<file path="src/rtl/mem_stage.sv">
// MEM pipeline stage: issues loads/stores on a request/acknowledge bus, stalls the
// pipeline while an access is in flight, and forwards the write-back triple to MEM_WB.
module mem_stage #(
  parameter int TIMEOUT_CYCLES = 255
) (
  input  logic        clk,
  input  logic        rst,
  input  logic [31:0] ex_wdata,
  input  logic [4:0]  ex_wd,
  input  logic        ex_wreg,
  input  logic [3:0]  ex_mem_op,
  input  logic [31:0] ex_mem_addr,
  input  logic [31:0] ex_mem_sdata,
  output logic [31:0] mem_wdata,
  output logic [4:0]  mem_wd,
  output logic        mem_wreg,
  output logic        stall_req,
  output logic        bus_req,
  output logic        bus_we,
  output logic [31:0] bus_addr,
  output logic [3:0]  bus_sel,
  output logic [31:0] bus_wdata,
  input  logic [31:0] bus_rdata,
  input  logic        bus_ack,
  output logic        align_err,
  output logic        bus_err
);

  typedef enum logic [1:0] {
    S_IDLE = 2'd0,
    S_BUSY = 2'd1,
    S_DONE = 2'd2
  } state_t;

  localparam int CW = (TIMEOUT_CYCLES < 2) ? 1 : $clog2(TIMEOUT_CYCLES + 1);
  localparam logic [CW-1:0] TO_LAST = (TIMEOUT_CYCLES == 0) ? '0 : CW'(TIMEOUT_CYCLES - 1);

  // Access size code: 0 none, 1 byte, 2 halfword, 3 word.
  function automatic logic [1:0] op_size(input logic [3:0] op);
    case (op)
      4'd1, 4'd2, 4'd6: op_size = 2'd1;
      4'd3, 4'd4, 4'd7: op_size = 2'd2;
      4'd5, 4'd8:       op_size = 2'd3;
      default:          op_size = 2'd0;
    endcase
  endfunction

  function automatic logic op_is_store(input logic [3:0] op);
    op_is_store = (op == 4'd6) || (op == 4'd7) || (op == 4'd8);
  endfunction

  function automatic logic misaligned(input logic [1:0] size, input logic [1:0] off);
    case (size)
      2'd2:    misaligned = off[0];
      2'd3:    misaligned = |off;
      default: misaligned = 1'b0;
    endcase
  endfunction

  function automatic logic [3:0] lane_sel(input logic [1:0] size, input logic [1:0] off);
    case (size)
      2'd1:    lane_sel = 4'b1000 >> off;
      2'd2:    lane_sel = off[1] ? 4'b0011 : 4'b1100;
      2'd3:    lane_sel = 4'b1111;
      default: lane_sel = 4'b0000;
    endcase
  endfunction

  function automatic logic [31:0] store_data(input logic [1:0] size, input logic [31:0] d);
    case (size)
      2'd1:    store_data = {4{d[7:0]}};
      2'd2:    store_data = {2{d[15:0]}};
      default: store_data = d;
    endcase
  endfunction

  // Big-endian lane extraction: offset 0 is the most significant byte.
  function automatic logic [31:0] load_data(input logic [3:0] op, input logic [1:0] off,
                                            input logic [31:0] d);
    logic [7:0]  b;
    logic [15:0] h;
    case (off)
      2'd0:    b = d[31:24];
      2'd1:    b = d[23:16];
      2'd2:    b = d[15:8];
      default: b = d[7:0];
    endcase
    h = off[1] ? d[15:0] : d[31:16];
    case (op)
      4'd1:    load_data = {{24{b[7]}}, b};
      4'd2:    load_data = {24'd0, b};
      4'd3:    load_data = {{16{h[15]}}, h};
      4'd4:    load_data = {16'd0, h};
      default: load_data = d;
    endcase
  endfunction

  state_t        state_q, state_d;
  logic [CW-1:0] cnt_q, cnt_d;
  logic [31:0]   rdata_q, rdata_d;
  logic          abort_q, abort_d;
  logic [3:0]    op_q, op_d;
  logic [1:0]    off_q, off_d;
  logic          bus_req_q, bus_req_d;
  logic          bus_we_q, bus_we_d;
  logic [31:0]   bus_addr_q, bus_addr_d;
  logic [3:0]    bus_sel_q, bus_sel_d;
  logic [31:0]   bus_wdata_q, bus_wdata_d;

  logic [31:0] mem_wdata_s;
  logic [4:0]  mem_wd_s;
  logic        mem_wreg_s;
  logic        stall_s;
  logic        align_s;
  logic        berr_s;
  logic [1:0]  size_s;

  assign size_s = op_size(ex_mem_op);

  // Next-state and stage outputs.
  always_comb begin
    state_d     = state_q;
    cnt_d       = cnt_q;
    rdata_d     = rdata_q;
    abort_d     = abort_q;
    op_d        = op_q;
    off_d       = off_q;
    bus_req_d   = bus_req_q;
    bus_we_d    = bus_we_q;
    bus_addr_d  = bus_addr_q;
    bus_sel_d   = bus_sel_q;
    bus_wdata_d = bus_wdata_q;
    mem_wdata_s = ex_wdata;
    mem_wd_s    = ex_wd;
    mem_wreg_s  = 1'b0;
    stall_s     = 1'b0;
    align_s     = 1'b0;
    berr_s      = 1'b0;
    case (state_q)
      S_IDLE: begin
        if (size_s == 2'd0) begin
          mem_wreg_s = ex_wreg;
        end else if (misaligned(size_s, ex_mem_addr[1:0])) begin
          align_s = 1'b1;
        end else begin
          stall_s     = 1'b1;
          state_d     = S_BUSY;
          cnt_d       = '0;
          abort_d     = 1'b0;
          op_d        = ex_mem_op;
          off_d       = ex_mem_addr[1:0];
          bus_req_d   = 1'b1;
          bus_we_d    = op_is_store(ex_mem_op);
          bus_addr_d  = {ex_mem_addr[31:2], 2'b00};
          bus_sel_d   = lane_sel(size_s, ex_mem_addr[1:0]);
          bus_wdata_d = store_data(size_s, ex_mem_sdata);
        end
      end
      S_BUSY: begin
        stall_s = 1'b1;
        cnt_d   = cnt_q + {{(CW-1){1'b0}}, 1'b1};
        if (bus_ack) begin
          rdata_d   = bus_rdata;
          bus_req_d = 1'b0;
          state_d   = S_DONE;
        end else if ((TIMEOUT_CYCLES != 0) && (cnt_q == TO_LAST)) begin
          abort_d   = 1'b1;
          bus_req_d = 1'b0;
          state_d   = S_DONE;
        end else begin
          state_d = S_BUSY;
        end
      end
      S_DONE: begin
        state_d = S_IDLE;
        if (abort_q) begin
          berr_s = 1'b1;
        end else if (!op_is_store(op_q)) begin
          mem_wdata_s = load_data(op_q, off_q, rdata_q);
          mem_wreg_s  = ex_wreg;
        end else begin
          mem_wreg_s = 1'b0;
        end
      end
      default: begin
        state_d = S_IDLE;
      end
    endcase
  end

  // State, capture and bus registers.
  always_ff @(posedge clk or negedge rst) begin
    if (!rst) begin
      state_q     <= S_IDLE;
      cnt_q       <= '0;
      rdata_q     <= 32'd0;
      abort_q     <= 1'b0;
      op_q        <= 4'd0;
      off_q       <= 2'd0;
      bus_req_q   <= 1'b0;
      bus_we_q    <= 1'b0;
      bus_addr_q  <= 32'd0;
      bus_sel_q   <= 4'd0;
      bus_wdata_q <= 32'd0;
    end else begin
      state_q     <= state_d;
      cnt_q       <= cnt_d;
      rdata_q     <= rdata_d;
      abort_q     <= abort_d;
      op_q        <= op_d;
      off_q       <= off_d;
      bus_req_q   <= bus_req_d;
      bus_we_q    <= bus_we_d;
      bus_addr_q  <= bus_addr_d;
      bus_sel_q   <= bus_sel_d;
      bus_wdata_q <= bus_wdata_d;
    end
  end

  // Combinational outputs are forced low while reset is held.
  assign mem_wdata = rst ? mem_wdata_s : 32'd0;
  assign mem_wd    = rst ? mem_wd_s    : 5'd0;
  assign mem_wreg  = rst & mem_wreg_s;
  assign stall_req = rst & stall_s;
  assign align_err = rst & align_s;
  assign bus_err   = rst & berr_s;
  assign bus_req   = bus_req_q;
  assign bus_we    = bus_we_q;
  assign bus_addr  = bus_addr_q;
  assign bus_sel   = bus_sel_q;
  assign bus_wdata = bus_wdata_q;

endmodule

</file>
<file path="config.mk">
export PLATFORM = asap7
export DESIGN_NAME = mem_stage
export DESIGN_NICKNAME = d
export VERILOG_FILES = /design/src/rtl/mem_stage.sv
export SDC_FILE = /design/constraint.sdc
export NUM_CORES = 1
export LEC_CHECK = 0
export ABC_AREA = 1
export BUFFER_PORTS_ARGS = -buffer_cell BUFx2_ASAP7_75t_R
export CORE_MARGIN = 1
export CORE_UTILIZATION = 35
export CORNER = BC
export CTS_BUF_LIST = BUFx16f_ASAP7_75t_R
export CTS_CLUSTER_SIZE = 28
export DETAILED_ROUTE_END_ITERATION = 7
export GPL_ROUTABILITY_DRIVEN = 0
export PLACE_DENSITY = 0.68
export SETUP_SLACK_MARGIN = 10.0
export SLEW_MARGIN = 20
export SYNTH_ARGS = -nofsm -noshare
export SYNTH_HDL_FRONTEND = slang
export SYNTH_SLANG_ARGS = --single-unit
</file>
<file path="constraint.sdc">
# times in ps, capacitances in fF
create_clock -name clk -period 360 [get_ports clk]
set_clock_uncertainty 10 [all_clocks]
set_input_delay 54 -clock clk [delete_from_list [all_inputs] [get_ports clk]]
set_output_delay 54 -clock clk [all_outputs]
set_load 2 [all_outputs]
</file>
# [Word-level counts from Yosys, hierarchy flattened]
# Memory sizes are Yosys's and may differ from the RTL's.
# Index checks and enable logic that the tools add are counted.
# W data, S select, Z words.
[word_totals] ff_bits=117 latch_bits=0 ramBits=0 rom_bits=32 out_inout_bits=111 elab_cells=102 memories=1
[memory_table] memory="(name not given)" depth=16 word_bits=2 rd=1 rd_ports_with_merged_regs=0 wr=0 line="40" source="case (op)"
[op_classes] add_sub_neg=1 n_mul=0 div=0 order_cmp=0 eq_ne=23 shift=1 mux=44 bitwise=6 n_reduce_logical=15
[op_table] op="$mux W32" n=4
[op_table] op="$pmux W32 S4" n=1
[op_table] op="$pmux W32 S2" n=1
[op_table] op="$pmux W8 S3" n=1
[op_table] op="$eq A4 B3 Y1 const B" n=5
[op_table] op="$mux W1" n=20
[op_table] op="$mux W16" n=1
[op_table] op="$mux W8" n=2
[op_table] op="$pmux W8 S2" n=1
[op_table] op="$pmux W4 S3" n=1
[op_table] op="$pmux W1 S2" n=5
[op_table] op="$add A8 B1 Y8 const B" n=1
[op_table] op="$eq A2 B2 Y1 const B" n=4
[op_table] op="$eq A4 B2 Y1 const B" n=2
[op_table] op="$eq A4 B4 Y1 const B" n=2
[op_table] op="$eq A8 B8 Y1 const B" n=1
[op_table] op="$mux W2" n=4
[op_table] op="$ne A2 B2 Y1 const B" n=4
[op_table] op="$eq A2 B1 Y1 const B" n=3
[op_table] op="$logic_not A2 Y1" n=3
[op_table] op="$reduce_and A3 Y1" n=2
[op_table] op="$mux W5" n=1
[op_table] op="$reduce_and A5 Y1" n=1
[op_table] op="$and A1 B1 Y1" n=4
[op_table] op="other kinds (11)" n=16

# [Longest topological paths before layout]
# Gate-level depths: netlist of run 1.
# An unclocked memory read counts as a cell.
[depth] ltp_word=9 ltp_mapped=12 mapped_depth_nobuf=9

# [Worst setup path after synthesis of run 1]
# OpenSTA, ideal clock, no wires.
[synth_path] path_type="input to output" from="in ex_mem_op[0]" to="out stall_req" arrival_ps=213.7 required_time_ps=296.0 setup_slack_ps=82.3 path_stages=11 path_buffers=3 cell_sequence="BUFx4f > NOR2x2 > INVx2 > NOR2x2 > NOR2x2 > AOI21x1 > BUFx3 > NAND2x2 > BUFx6f > NAND2x2 > AND2x2"
[synth_between] elab_chain_len=9 elab_cells_between_ends=11 classes_between="eq/ne (2); mux (6); bitwise (1); reduce/logical (1); memory (1)"
[synth_rtl] element="start: declaration" line="11" source="input logic [3:0] ex_mem_op,"
[synth_rtl] element="$mem_v2 Z16 W2 (*)"
[synth_rtl] element="$eq A2 B2 Y1" line="53" source="case (size)"
[synth_rtl] element="$pmux W1 S2" line="53"
[synth_rtl] element="$mux W1" line="141" source="if (size_s == 2'd0) begin"
[synth_rtl] element="$mux W1" line="139" source="case (state_q)"
[synth_rtl] element="$mux W1" line="143" source="end else if (misaligned(size_s, ex_mem_addr[1:0])) begin"
[synth_rtl] element="$mux W1 (*)" line="141"
[synth_rtl] element="$pmux W1 S2 (*)" line="139"
[synth_rtl] element="$and A1 B1 Y1 (*)" line="224" source="assign stall_req = rst & stall_s;"
[synth_rtl] element="end: declaration" line="17" source="output logic stall_req,"
# Mark *: on every way between the ends. The rest lies on a longest branch, timed or not. The select of a mux whose other input is x is not followed.

# [Worst setup path in the final report of run 1]
[layout_path] from="reg op_q[2]" to="out mem_wdata[8]"
[layout_between] elab_chain_len=7 elab_cells_between_ends=14 classes_between="eq/ne (7); mux (5); reduce/logical (2)"
[layout_rtl] element="start: declaration" line="102" source="logic [3:0] op_q, op_d;"
[layout_rtl] element="start signal: assignment" line="210" source="op_q <= op_d;"
[layout_rtl] element="parallel branches: the longest is 3 deep, another holds $pmux W32 S4"
[layout_rtl] element="$mux W32 (*)" line="178" source="end else if (!op_is_store(op_q)) begin"
[layout_rtl] element="$mux W32 (*)" line="176" source="if (abort_q) begin"
[layout_rtl] element="$mux W32 (*)" line="139"
[layout_rtl] element="$mux W32 (*)" line="221" source="assign mem_wdata = rst ? mem_wdata_s : 32'd0;"
[layout_rtl] element="end: declaration" line="14" source="output logic [31:0] mem_wdata,"
# Every way passes the cells marked *.

==> results of run 1 <==
cell families after synthesis:
kind of cell              count (synthesis)  synth area share
and+or+nand+nor                         307             0.253
AOI/OAI and AO/OA                       284             0.271
buffers and inverters                   188            0.0918
DFF                                     117             0.381
xor gates and xnor gates                  2           0.00275
other                                     2          0.000751
worst min path at each step:
stage	startpoint	endpoint	slack [ps]	cells past startpoint
4_1_cts	rst	bus_wdata[21]$_DFFE_PN0P_	2	1
6_report	rst	bus_wdata[21]$_DFFE_PN0P_	4	1
2_1_floorplan	rst	abort_q$_DFFE_PN0P_	27	0
5_1_grt	ex_mem_addr[18]	bus_addr[18]$_DFFE_PN0P_	5	3
3_3_place_gp	bus_req$_DFFE_PN0P_	bus_req$_DFFE_PN0P_	28	1
3_5_place_dp	bus_req$_DFFE_PN0P_	bus_req$_DFFE_PN0P_	29	1
sequential cells by signal (all words and copies together) (netlist names):
| signal | cells |
|---|---|
| abort_q | 1 |
| bus_addr | 30 |
| bus_req | 1 |
| bus_sel | 4 |
| bus_wdata | 32 |
| bus_we | 1 |
| cnt_q | 8 |
| off_q | 2 |
| op_q | 4 |
| rdata_q | 32 |
| state_q | 2 |
critical path, stage by stage, from the launching register on:
cell and delay [ps]:
DFFASRHQNx1 54, INVx1 17, OR4x1 29, NAND2x1 12
INVx1 17, BUFx6f 23, OA21x2 30, AOI21x1 9
BUFx2 16
synthesized netlist by cell type, drive strengths merged:
library cell,number
OR4,3
NOR3,15
NOR2,118
OAI21,75
NAND2,102
DFFASRHQN,117
AOI211,3
OA21,29
AND4,5
AOI21,133
BUF,57
NAND3,10
INV,131
AND3,28
XOR2,2
AO21,44
TIELO,1
TIEHI,1
AND2,26
what timing repair did:
action | 4_1_cts | 5_1_grt
setup buffers | 0 | 2
setup endpoints to repair | 0 | 25
hold buffers | 0 | 0
gates resized for setup | 0 | 1
endpoints found under the hold margin | 0 | 0
cell type report:
class | instances | share of cell area
clock buffers | 17 | 0.0370
multi-input cells | 593 | 0.417
clock inverters | 14 | 0.00623
well taps | 134 | 0.0265
flip-flops and latches | 117 | 0.301
repair buffers | 272 | 0.139
inverters | 131 | 0.0391
tie cells | 119 | 0.0353
power groups by stage:
stage / clock [mW] / combinational [mW] / sequential (mW)
after floorplan: 0 / 1.37 / 0.974
after global placement: 0 / 1.69 / 0.997
after detailed placement: 0 / 1.70 / 0.999
after CTS: 0.703 / 1.70 / 0.995
after global routing: 0.721 / 1.79 / 1.01
final: 0.695 / 1.70 / 0.993
metal layers:
| metal | wire length (µm) | share of wire |
|---|---|---|
| M7 | 0 | 0 |
| M6 | 0 | 0 |
| M5 | 107 | 0.038 |
| M4 | 383 | 0.14 |
| M3 | 1250 | 0.45 |
| M2 | 1060 | 0.38 |
==> impl_metrics.ini, run 1 <==
[worst_setup_path]
start_kind = register
startpoint = op_q[2]$_DFFE_PN0P_
endpoint = mem_wdata[8]
critical_path_class = register to primary output
r2r_slack_ps = 83
cp_max_fo = 47
cp_data_required_time_ps = 296
r2r_cells = 7
cp-end-kind = primary output
rr_startpoint = state_q[1]$_DFFE_PN0P_
worstReg2RegEnd = rdata_q[9]$_DFFE_PN0P_
arrival_ps = 283

[hold_path]
holdCritPathClass = input port to async pin

[global_routing]
grt_use_m3 = 0.155
grt_busiest_layer = M2
grt_use_m2 = 0.190
grt_pass1_wl_um = 4420
gr-total-overflow = 0
first_global_vias = 8527
grt_max_degree = 66
use_m4 = 0.0490
track_usage = 0.0846

[sta]
hold_viol_final = 0
post-route-period-util = 0.963
rsz0062_at_grt = false
setup_tns_ps = 0
setup_violations = 0
max_freq_mhz = 2880
tightest_slew_ps = 129
whs_ps = 4.42
finalWorstSetupSlack_ps = 13.3
relSlewSlack = 0.597
period_needed_ps = 347
slew_violations = 0

[routing]
antenna_left = 0
drt_wl_total_um = 2810
drc_errors = 0
drt_pass1_iterations = 5
initialDrtViolationCount = 189
via_per_inst = 6.41
wl_per_cell_um = 2.01
via_count = 8953

[synthesis]
yosys.area.top_type_share = 0.381
synth_area_leaders = DFFASRHQNx1, AOI21x1, NOR2x1
ys_seq_elements = 117
synth.cell_area_um2 = 117
ys_seq_area_frac = 0.381
syn_avg_cell_area_um2 = 0.130
yosysUniqueCellTypes = 26
ys_warn_count = 1
netlist_instances = 900
synth_top_cell_by_area = DFFASRHQNx1

[power]
finalPower_mw = 3.39
power_switching_mw = 1.46
power.share.combinational = 0.502
sw_frac_of_total = 0.432
clkPwrFrac = 0.205
leakage_nw = 73.0
p_int_mw = 1.92
vdd_drop_max_v = 0.00893
seq_power_share = 0.293
power.density_mw_per_mm2 = 23000

[die]
die_w_um = 20.2
io_pins = 252
fp-row-count = 67
fp.dieArea_um2 = 410
die_h_um = 20.2
initial_utilization = 0.354
core_um2 = 329

[status]
outcome = complete, no violations

[finish]
multiInputGateArea_um2 = 61.5
area_growth_pct = 26.6
mostFrequentLayoutCell = BUFx2
fillCellCount = 1697
nets = 1392
final_cells = 1397
drive_gt1_frac = 0.295
antenna_cells = 0
final_util = 0.448
seqCellArea_um2 = 44.4
design_area_um2 = 148
final_cell_mix = BUFx2, AOI21x1, INVx1, DFFASRHQNx1, TIEHIx1

[cts]
cts_sinks = 117
clk_path_buf_depth = 2
cts_root_buf = BUFx16f
cts_inserted_buffers = 17
tritoncts = built
clkTransAtPathRegs_ps = 10
htree_levels = 4
clock_latency_ps = 46

[flow_run]
maxCapViolCount = 0

[placed_design]
dp_hpwl_um = 2190
dpl.cell_count = 1364
portBuffers = 249
place_ws_ps = 69.6
placed_area_um2 = 141
(Power assumes the default switching activity.)
==> inputs of run 2 (changes only) <==
CORE_ASPECT_RATIO = 0.9   (was default)
RECOVER_POWER = 25   (was default)
==> run 2 against run 1 <==
Net effect: sequential share of layout area decreased by 0.27 points; count of clock-buffer cells in the layout unchanged; register-to-register slack got worse by 28 ps; critical path type unchanged; first-iteration DRC count decreased by 15%; flip-flop and latch count unchanged; utilization increased by 0.84 points; combinational power about the same; cell area increased by 0.91%; clock power increased by 7.5%.
==> impl_metrics.ini, run 2 (synthesis results as in run 1) <==
[sta]
setup_tns_ps = 0
max_freq_mhz = 2920
setup_violations = 0
hold_viol_final = 0
post-route-period-util = 0.950
tightest_slew_ps = 250
slew_violations = 0
finalWorstSetupSlack_ps = 17.9
relSlewSlack = 0.219
period_needed_ps = 342
rsz0062_at_grt = false

[global_routing]
track_usage = 0.0847
grt_pass1_wl_um = 4410
first_global_vias = 8284
grt_max_degree = 120
gr-total-overflow = 0

[cts]
post-cts-setup-buffers = 0
cts_resized = 0
clock_latency_ps = 46
cts_sinks = 117
cts_root_buf = BUFx16f
tritoncts = built
htree_levels = 4
clkTransAtPathRegs_ps = 12
cts_hold_buf = 0
cts_inserted_buffers = 17
clk_path_buf_depth = 2

[status]
outcome = complete, no violations

[placed_design]
placed_area_um2 = 141
place_ws_ps = 70.2
portBuffers = 249
dp_hpwl_um = 2210

[worst_setup_path]
cp-end-kind = primary output
cp_max_fo = 38
path_buf_inv = 4
critPathTopFamily = buffers and inverters
crit_path_cell_trace = INVx1 -> OR4x1 -> NAND2x1 -> INVx1 -> BUFx3 -> OA21x2 -> AOI21x1 -> BUFx2
cpMostUsedCell = INVx1
cp_data_required_time_ps = 296
start_kind = register
arrival_ps = 278
critical_path_class = register to primary output
crit_slowest_cell = DFFASRHQNx1
max_stage_delay_ps = 55

[routing]
drt-m2-wl_um = 1150
drt_pass1_iterations = 4
initialDrtViolationCount = 161
wl_m4_um = 354
antenna_left = 0
via_per_inst = 6.46
via_count = 8973
wl_m3_um = 1250
wl_per_cell_um = 2.06
drt_wl_total_um = 2870
drc_errors = 0

[power]
leakage_nw = 74.5
vdd_drop_max_v = 0.00796
power.density_mw_per_mm2 = 23300

[finish]
mostFrequentLayoutCell = BUFx2
fillCellCount = 1729
area_growth_pct = 27.7
multiInputGateArea_um2 = 61.4
nets = 1392
antenna_cells = 0
seqCellArea_um2 = 44.4
design_area_um2 = 149
final_cell_mix = BUFx2, AOI21x1, INVx1, DFFASRHQNx1, TIEHIx1
drive_gt1_frac = 0.297

[hold_path]
holdCritPathClass = input port to register

[die]
die_w_um = 21.2
fp.dieArea_um2 = 410
core_um2 = 326
die_h_um = 19.3
initial_utilization = 0.357
fp-row-count = 63
io_pins = 252

[flow_run]
maxCapViolCount = 0
run 2: changes by cell type in the layout (fill, tap and decap cells not counted), sizes merged:
cell / delta
CKINVDC: +3
INV: -2
run 2: stage by stage:
stage | total power, mW | cells | util | hold slack (ps)
after floorplan | 2.34 | 1017 | - | 27.1
after global placement | 2.71 | 1357 | 0.433 | 29.0
after detailed placement | 2.72 | 1357 | 0.433 | 28.7
after CTS | 3.47 | 1389 | 0.456 | 3.64
after global routing | 3.60 | 1390 | 0.457 | 7.02
final | 3.47 | 1390 | 0.457 | 7.68
run 2: tightest hold or removal path, cell delays in order:
cell and delay (ps):
BUFx2 11, NOR2x1 7, AOI21x1 6
run 2: area by class of cell:
| class | instances | share of cell area |
|---|---|---|
| multi-input combinational | 593 | 0.412 |
| sequential | 117 | 0.298 |
| clock inverter | 15 | 0.0140 |
| tap | 126 | 0.0247 |
| tie | 119 | 0.0350 |
| timing repair buffer | 272 | 0.141 |
| clock buffer | 17 | 0.0366 |
| inverter | 131 | 0.0389 |
run 2: where the power goes:
| group | internal (mW) | switching (mW) | total (mW) | leakage, nW |
|---|---|---|---|---|
| Combinational | 0.678 | 1.05 | 1.73 | 54.1 |
| Clock | 0.460 | 0.288 | 0.747 | 6.68 |
| Sequential | 0.826 | 0.168 | 0.994 | 13.7 |
| Total | 1.96 | 1.51 | 3.47 | 74.5 |
run 2: metal layers:
layer / vias to the layer above / track usage / part of all wire
M1: 3460 / - / -
M2: 4829 / 0.201 / 0.40
M3: 571 / 0.152 / 0.44
M4: 113 / 0.0438 / 0.12
M5: 0 / 0.0214 / 0.037
M6: 0 / 0 / 0
M7: - / 0 / 0
run 2: path summary, 6_finish.rpt:
kind	start	slack (ps)	to	depth (start not counted)
setup / recovery	op_q[2]$_DFFE_PN0P_	18	mem_wdata[17]	8
hold / removal	ex_mem_addr[8]	8	bus_addr[8]$_DFFE_PN0P_	3
setup reg to reg	state_q[0]$_DFFE_PN0P_	55	bus_addr[17]$_DFFE_PN0P_	8
hold reg to reg	bus_req$_DFFE_PN0P_	29	bus_req$_DFFE_PN0P_	1
max in group asynchronous	rst	107	bus_addr[20]$_DFFE_PN0P_	3
min in group asynchronous	rst	11	rdata_q[27]$_DFFE_PN0P_	1
==> inputs of run 3 (changes only) <==
CORE_ASPECT_RATIO = default   (was 0.9)
CORE_UTILIZATION = 54   (was 35)
PLACE_DENSITY = 0.92   (was 0.68)
==> run 3 against run 2 <==
Net effect: die area down 32%; sequential share of layout area up 0.40 points; non-clock buffer count unchanged; combinational power about the same; count of clock-buffer cells in the layout unchanged; total power down 1.8%; clock power down 8.2%; flip-flop and latch count unchanged; largest power group unchanged.
==> impl_metrics.ini, run 3 (synthesis results as in run 1) <==
[placed_design]
placed_area_um2 = 141
dp_hpwl_um = 2100
portBuffers = 249
place_ws_ps = 74.3

[sta]
slew_violations = 0
relSlewSlack = 0.163
setup_violations = 0
whs_ps = 9.14
max_freq_mhz = 2990
hold_viol_final = 0
setup_tns_ps = 0
tightest_slew_ps = 268
finalWorstSetupSlack_ps = 25.4
period_needed_ps = 335
rsz0062_at_grt = false
post-route-period-util = 0.929

[worst_setup_path]
startpoint = op_q[0]$_DFFE_PN0P_
cp_max_fo = 23
max_stage_delay_ps = 51
rr_startpoint = state_q[0]$_DFFE_PN0P_
crit_path_cell_trace = NAND2x1 -> AND3x1 -> NOR2x1 -> INVx1 -> BUFx6f -> OA21x2 -> AOI21x1 -> BUFx2
arrival_ps = 271
r2r_slack_ps = 50
cp-end-kind = primary output
start_kind = register
crit_slowest_cell = DFFASRHQNx1
cp_data_required_time_ps = 296
critical_path_class = register to primary output

[power]
leakage_nw = 73.3
power.density_mw_per_mm2 = 23200
vdd_drop_max_v = 0.00846

[global_routing]
grt_pass1_wl_um = 4290
track_usage = 0.118
first_global_vias = 8812
grt_max_degree = 120
gr-total-overflow = 0

[routing]
via_count = 9068
drc_errors = 0
wl_per_cell_um = 1.95
drt_pass1_iterations = 4
initialDrtViolationCount = 226
via_per_inst = 6.61
drt_wl_total_um = 2670
antenna_left = 0

[hold_path]
holdCritPathClass = input port to register
hp-start = ex_mem_addr[9]

[die]
fp.dieArea_um2 = 279
core_um2 = 213
initial_utilization = 0.546
die_h_um = 16.7
io_pins = 252
die_w_um = 16.7
fp-row-count = 54

[cts]
tritoncts = built
clkTransAtPathRegs_ps = 9
cts_inserted_buffers = 17
cts_hold_buf = 0
post-cts-setup-buffers = 0
clk_path_buf_depth = 2
cts_resized = 0
cts_sinks = 117
cts_root_buf = BUFx16f
clock_latency_ps = 46
htree_levels = 4

[status]
outcome = complete, no violations

[finish]
area_growth_pct = 26.0
design_area_um2 = 147
final_cell_mix = BUFx2, AOI21x1, INVx1, DFFASRHQNx1, TIEHIx1
antenna_cells = 0
fillCellCount = 1037
mostFrequentLayoutCell = BUFx2
drive_gt1_frac = 0.295
final_util = 0.689
nets = 1392

[flow_run]
maxCapViolCount = 0
run 3: cell count changes in the layout (fill, tap and decap cells not counted):
cell          delta
INVx5            -8
INVx2            +5
INVx3            +4
BUFx6f           +2
CKINVDCx5p33     -2
INVx1            +2
BUFx24           -1
BUFx3            -1
CKINVDCx6p67     -1
INVx4            -1
run 3: power by group:
| part | total [mW] | switching [mW] | internal [mW] |
|---|---|---|---|
| Combinational | 1.73 | 1.05 | 0.676 |
| Clock | 0.686 | 0.242 | 0.443 |
| Sequential | 0.997 | 0.171 | 0.826 |
| Total | 3.41 | 1.46 | 1.95 |
run 3: final cells by class:
type / count / area, µm² / area share
Inverter: 131 / 5.77 / 0.0393
Clock inverter: 14 / 0.875 / 0.00595
Tie cell: 119 / 5.21 / 0.0354
Clock buffer: 17 / 5.45 / 0.0371
Sequential cell: 117 / 44.4 / 0.302
Timing Repair Buffer: 272 / 20.7 / 0.141
Tap cell: 108 / 3.15 / 0.0214
Multi-Input combinational cell: 593 / 61.4 / 0.418
run 3: worst paths after layout:
check | cells past startpoint | end
worst min-delay path | 3 | bus_addr[9]$_DFFE_PN0P_
worst max-delay path | 8 | mem_wdata[24]
worst min register to register | 1 | bus_req$_DFFE_PN0P_
worst max register to register | 7 | bus_addr[26]$_DFFE_PN0P_
max in group asynchronous | 3 | bus_addr[6]$_DFFE_PN0P_
min in group asynchronous | 1 | rdata_q[28]$_DFFE_PN0P_
run 3: per-layer routing:
metal	share of wire	vias up	GRT usage	wire length, µm
M1	-	3459	-	-
M2	0.33	4772	0.254	871
M5	0.049	0	0.0412	131
M6	0	0	0	0
M7	0	-	0	0
M3	0.47	699	0.225	1260
M4	0.15	138	0.0611	406
run 3: per-stage QoR:
stage	instances	total power, mW
floorplan	1017	2.34
global placement	1340	2.68
detailed placement	1340	2.71
CTS	1371	3.40
global route	1371	3.51
finish	1371	3.41
run 3: worst max-delay path, delay by kind of cell (launching register included):
family                 cells  cell delay, ps
AO/OA/AOI/OAI              2              27
buffers and inverters      3              82
AND/OR/NAND/NOR            3              57
flip-flops                 1              51
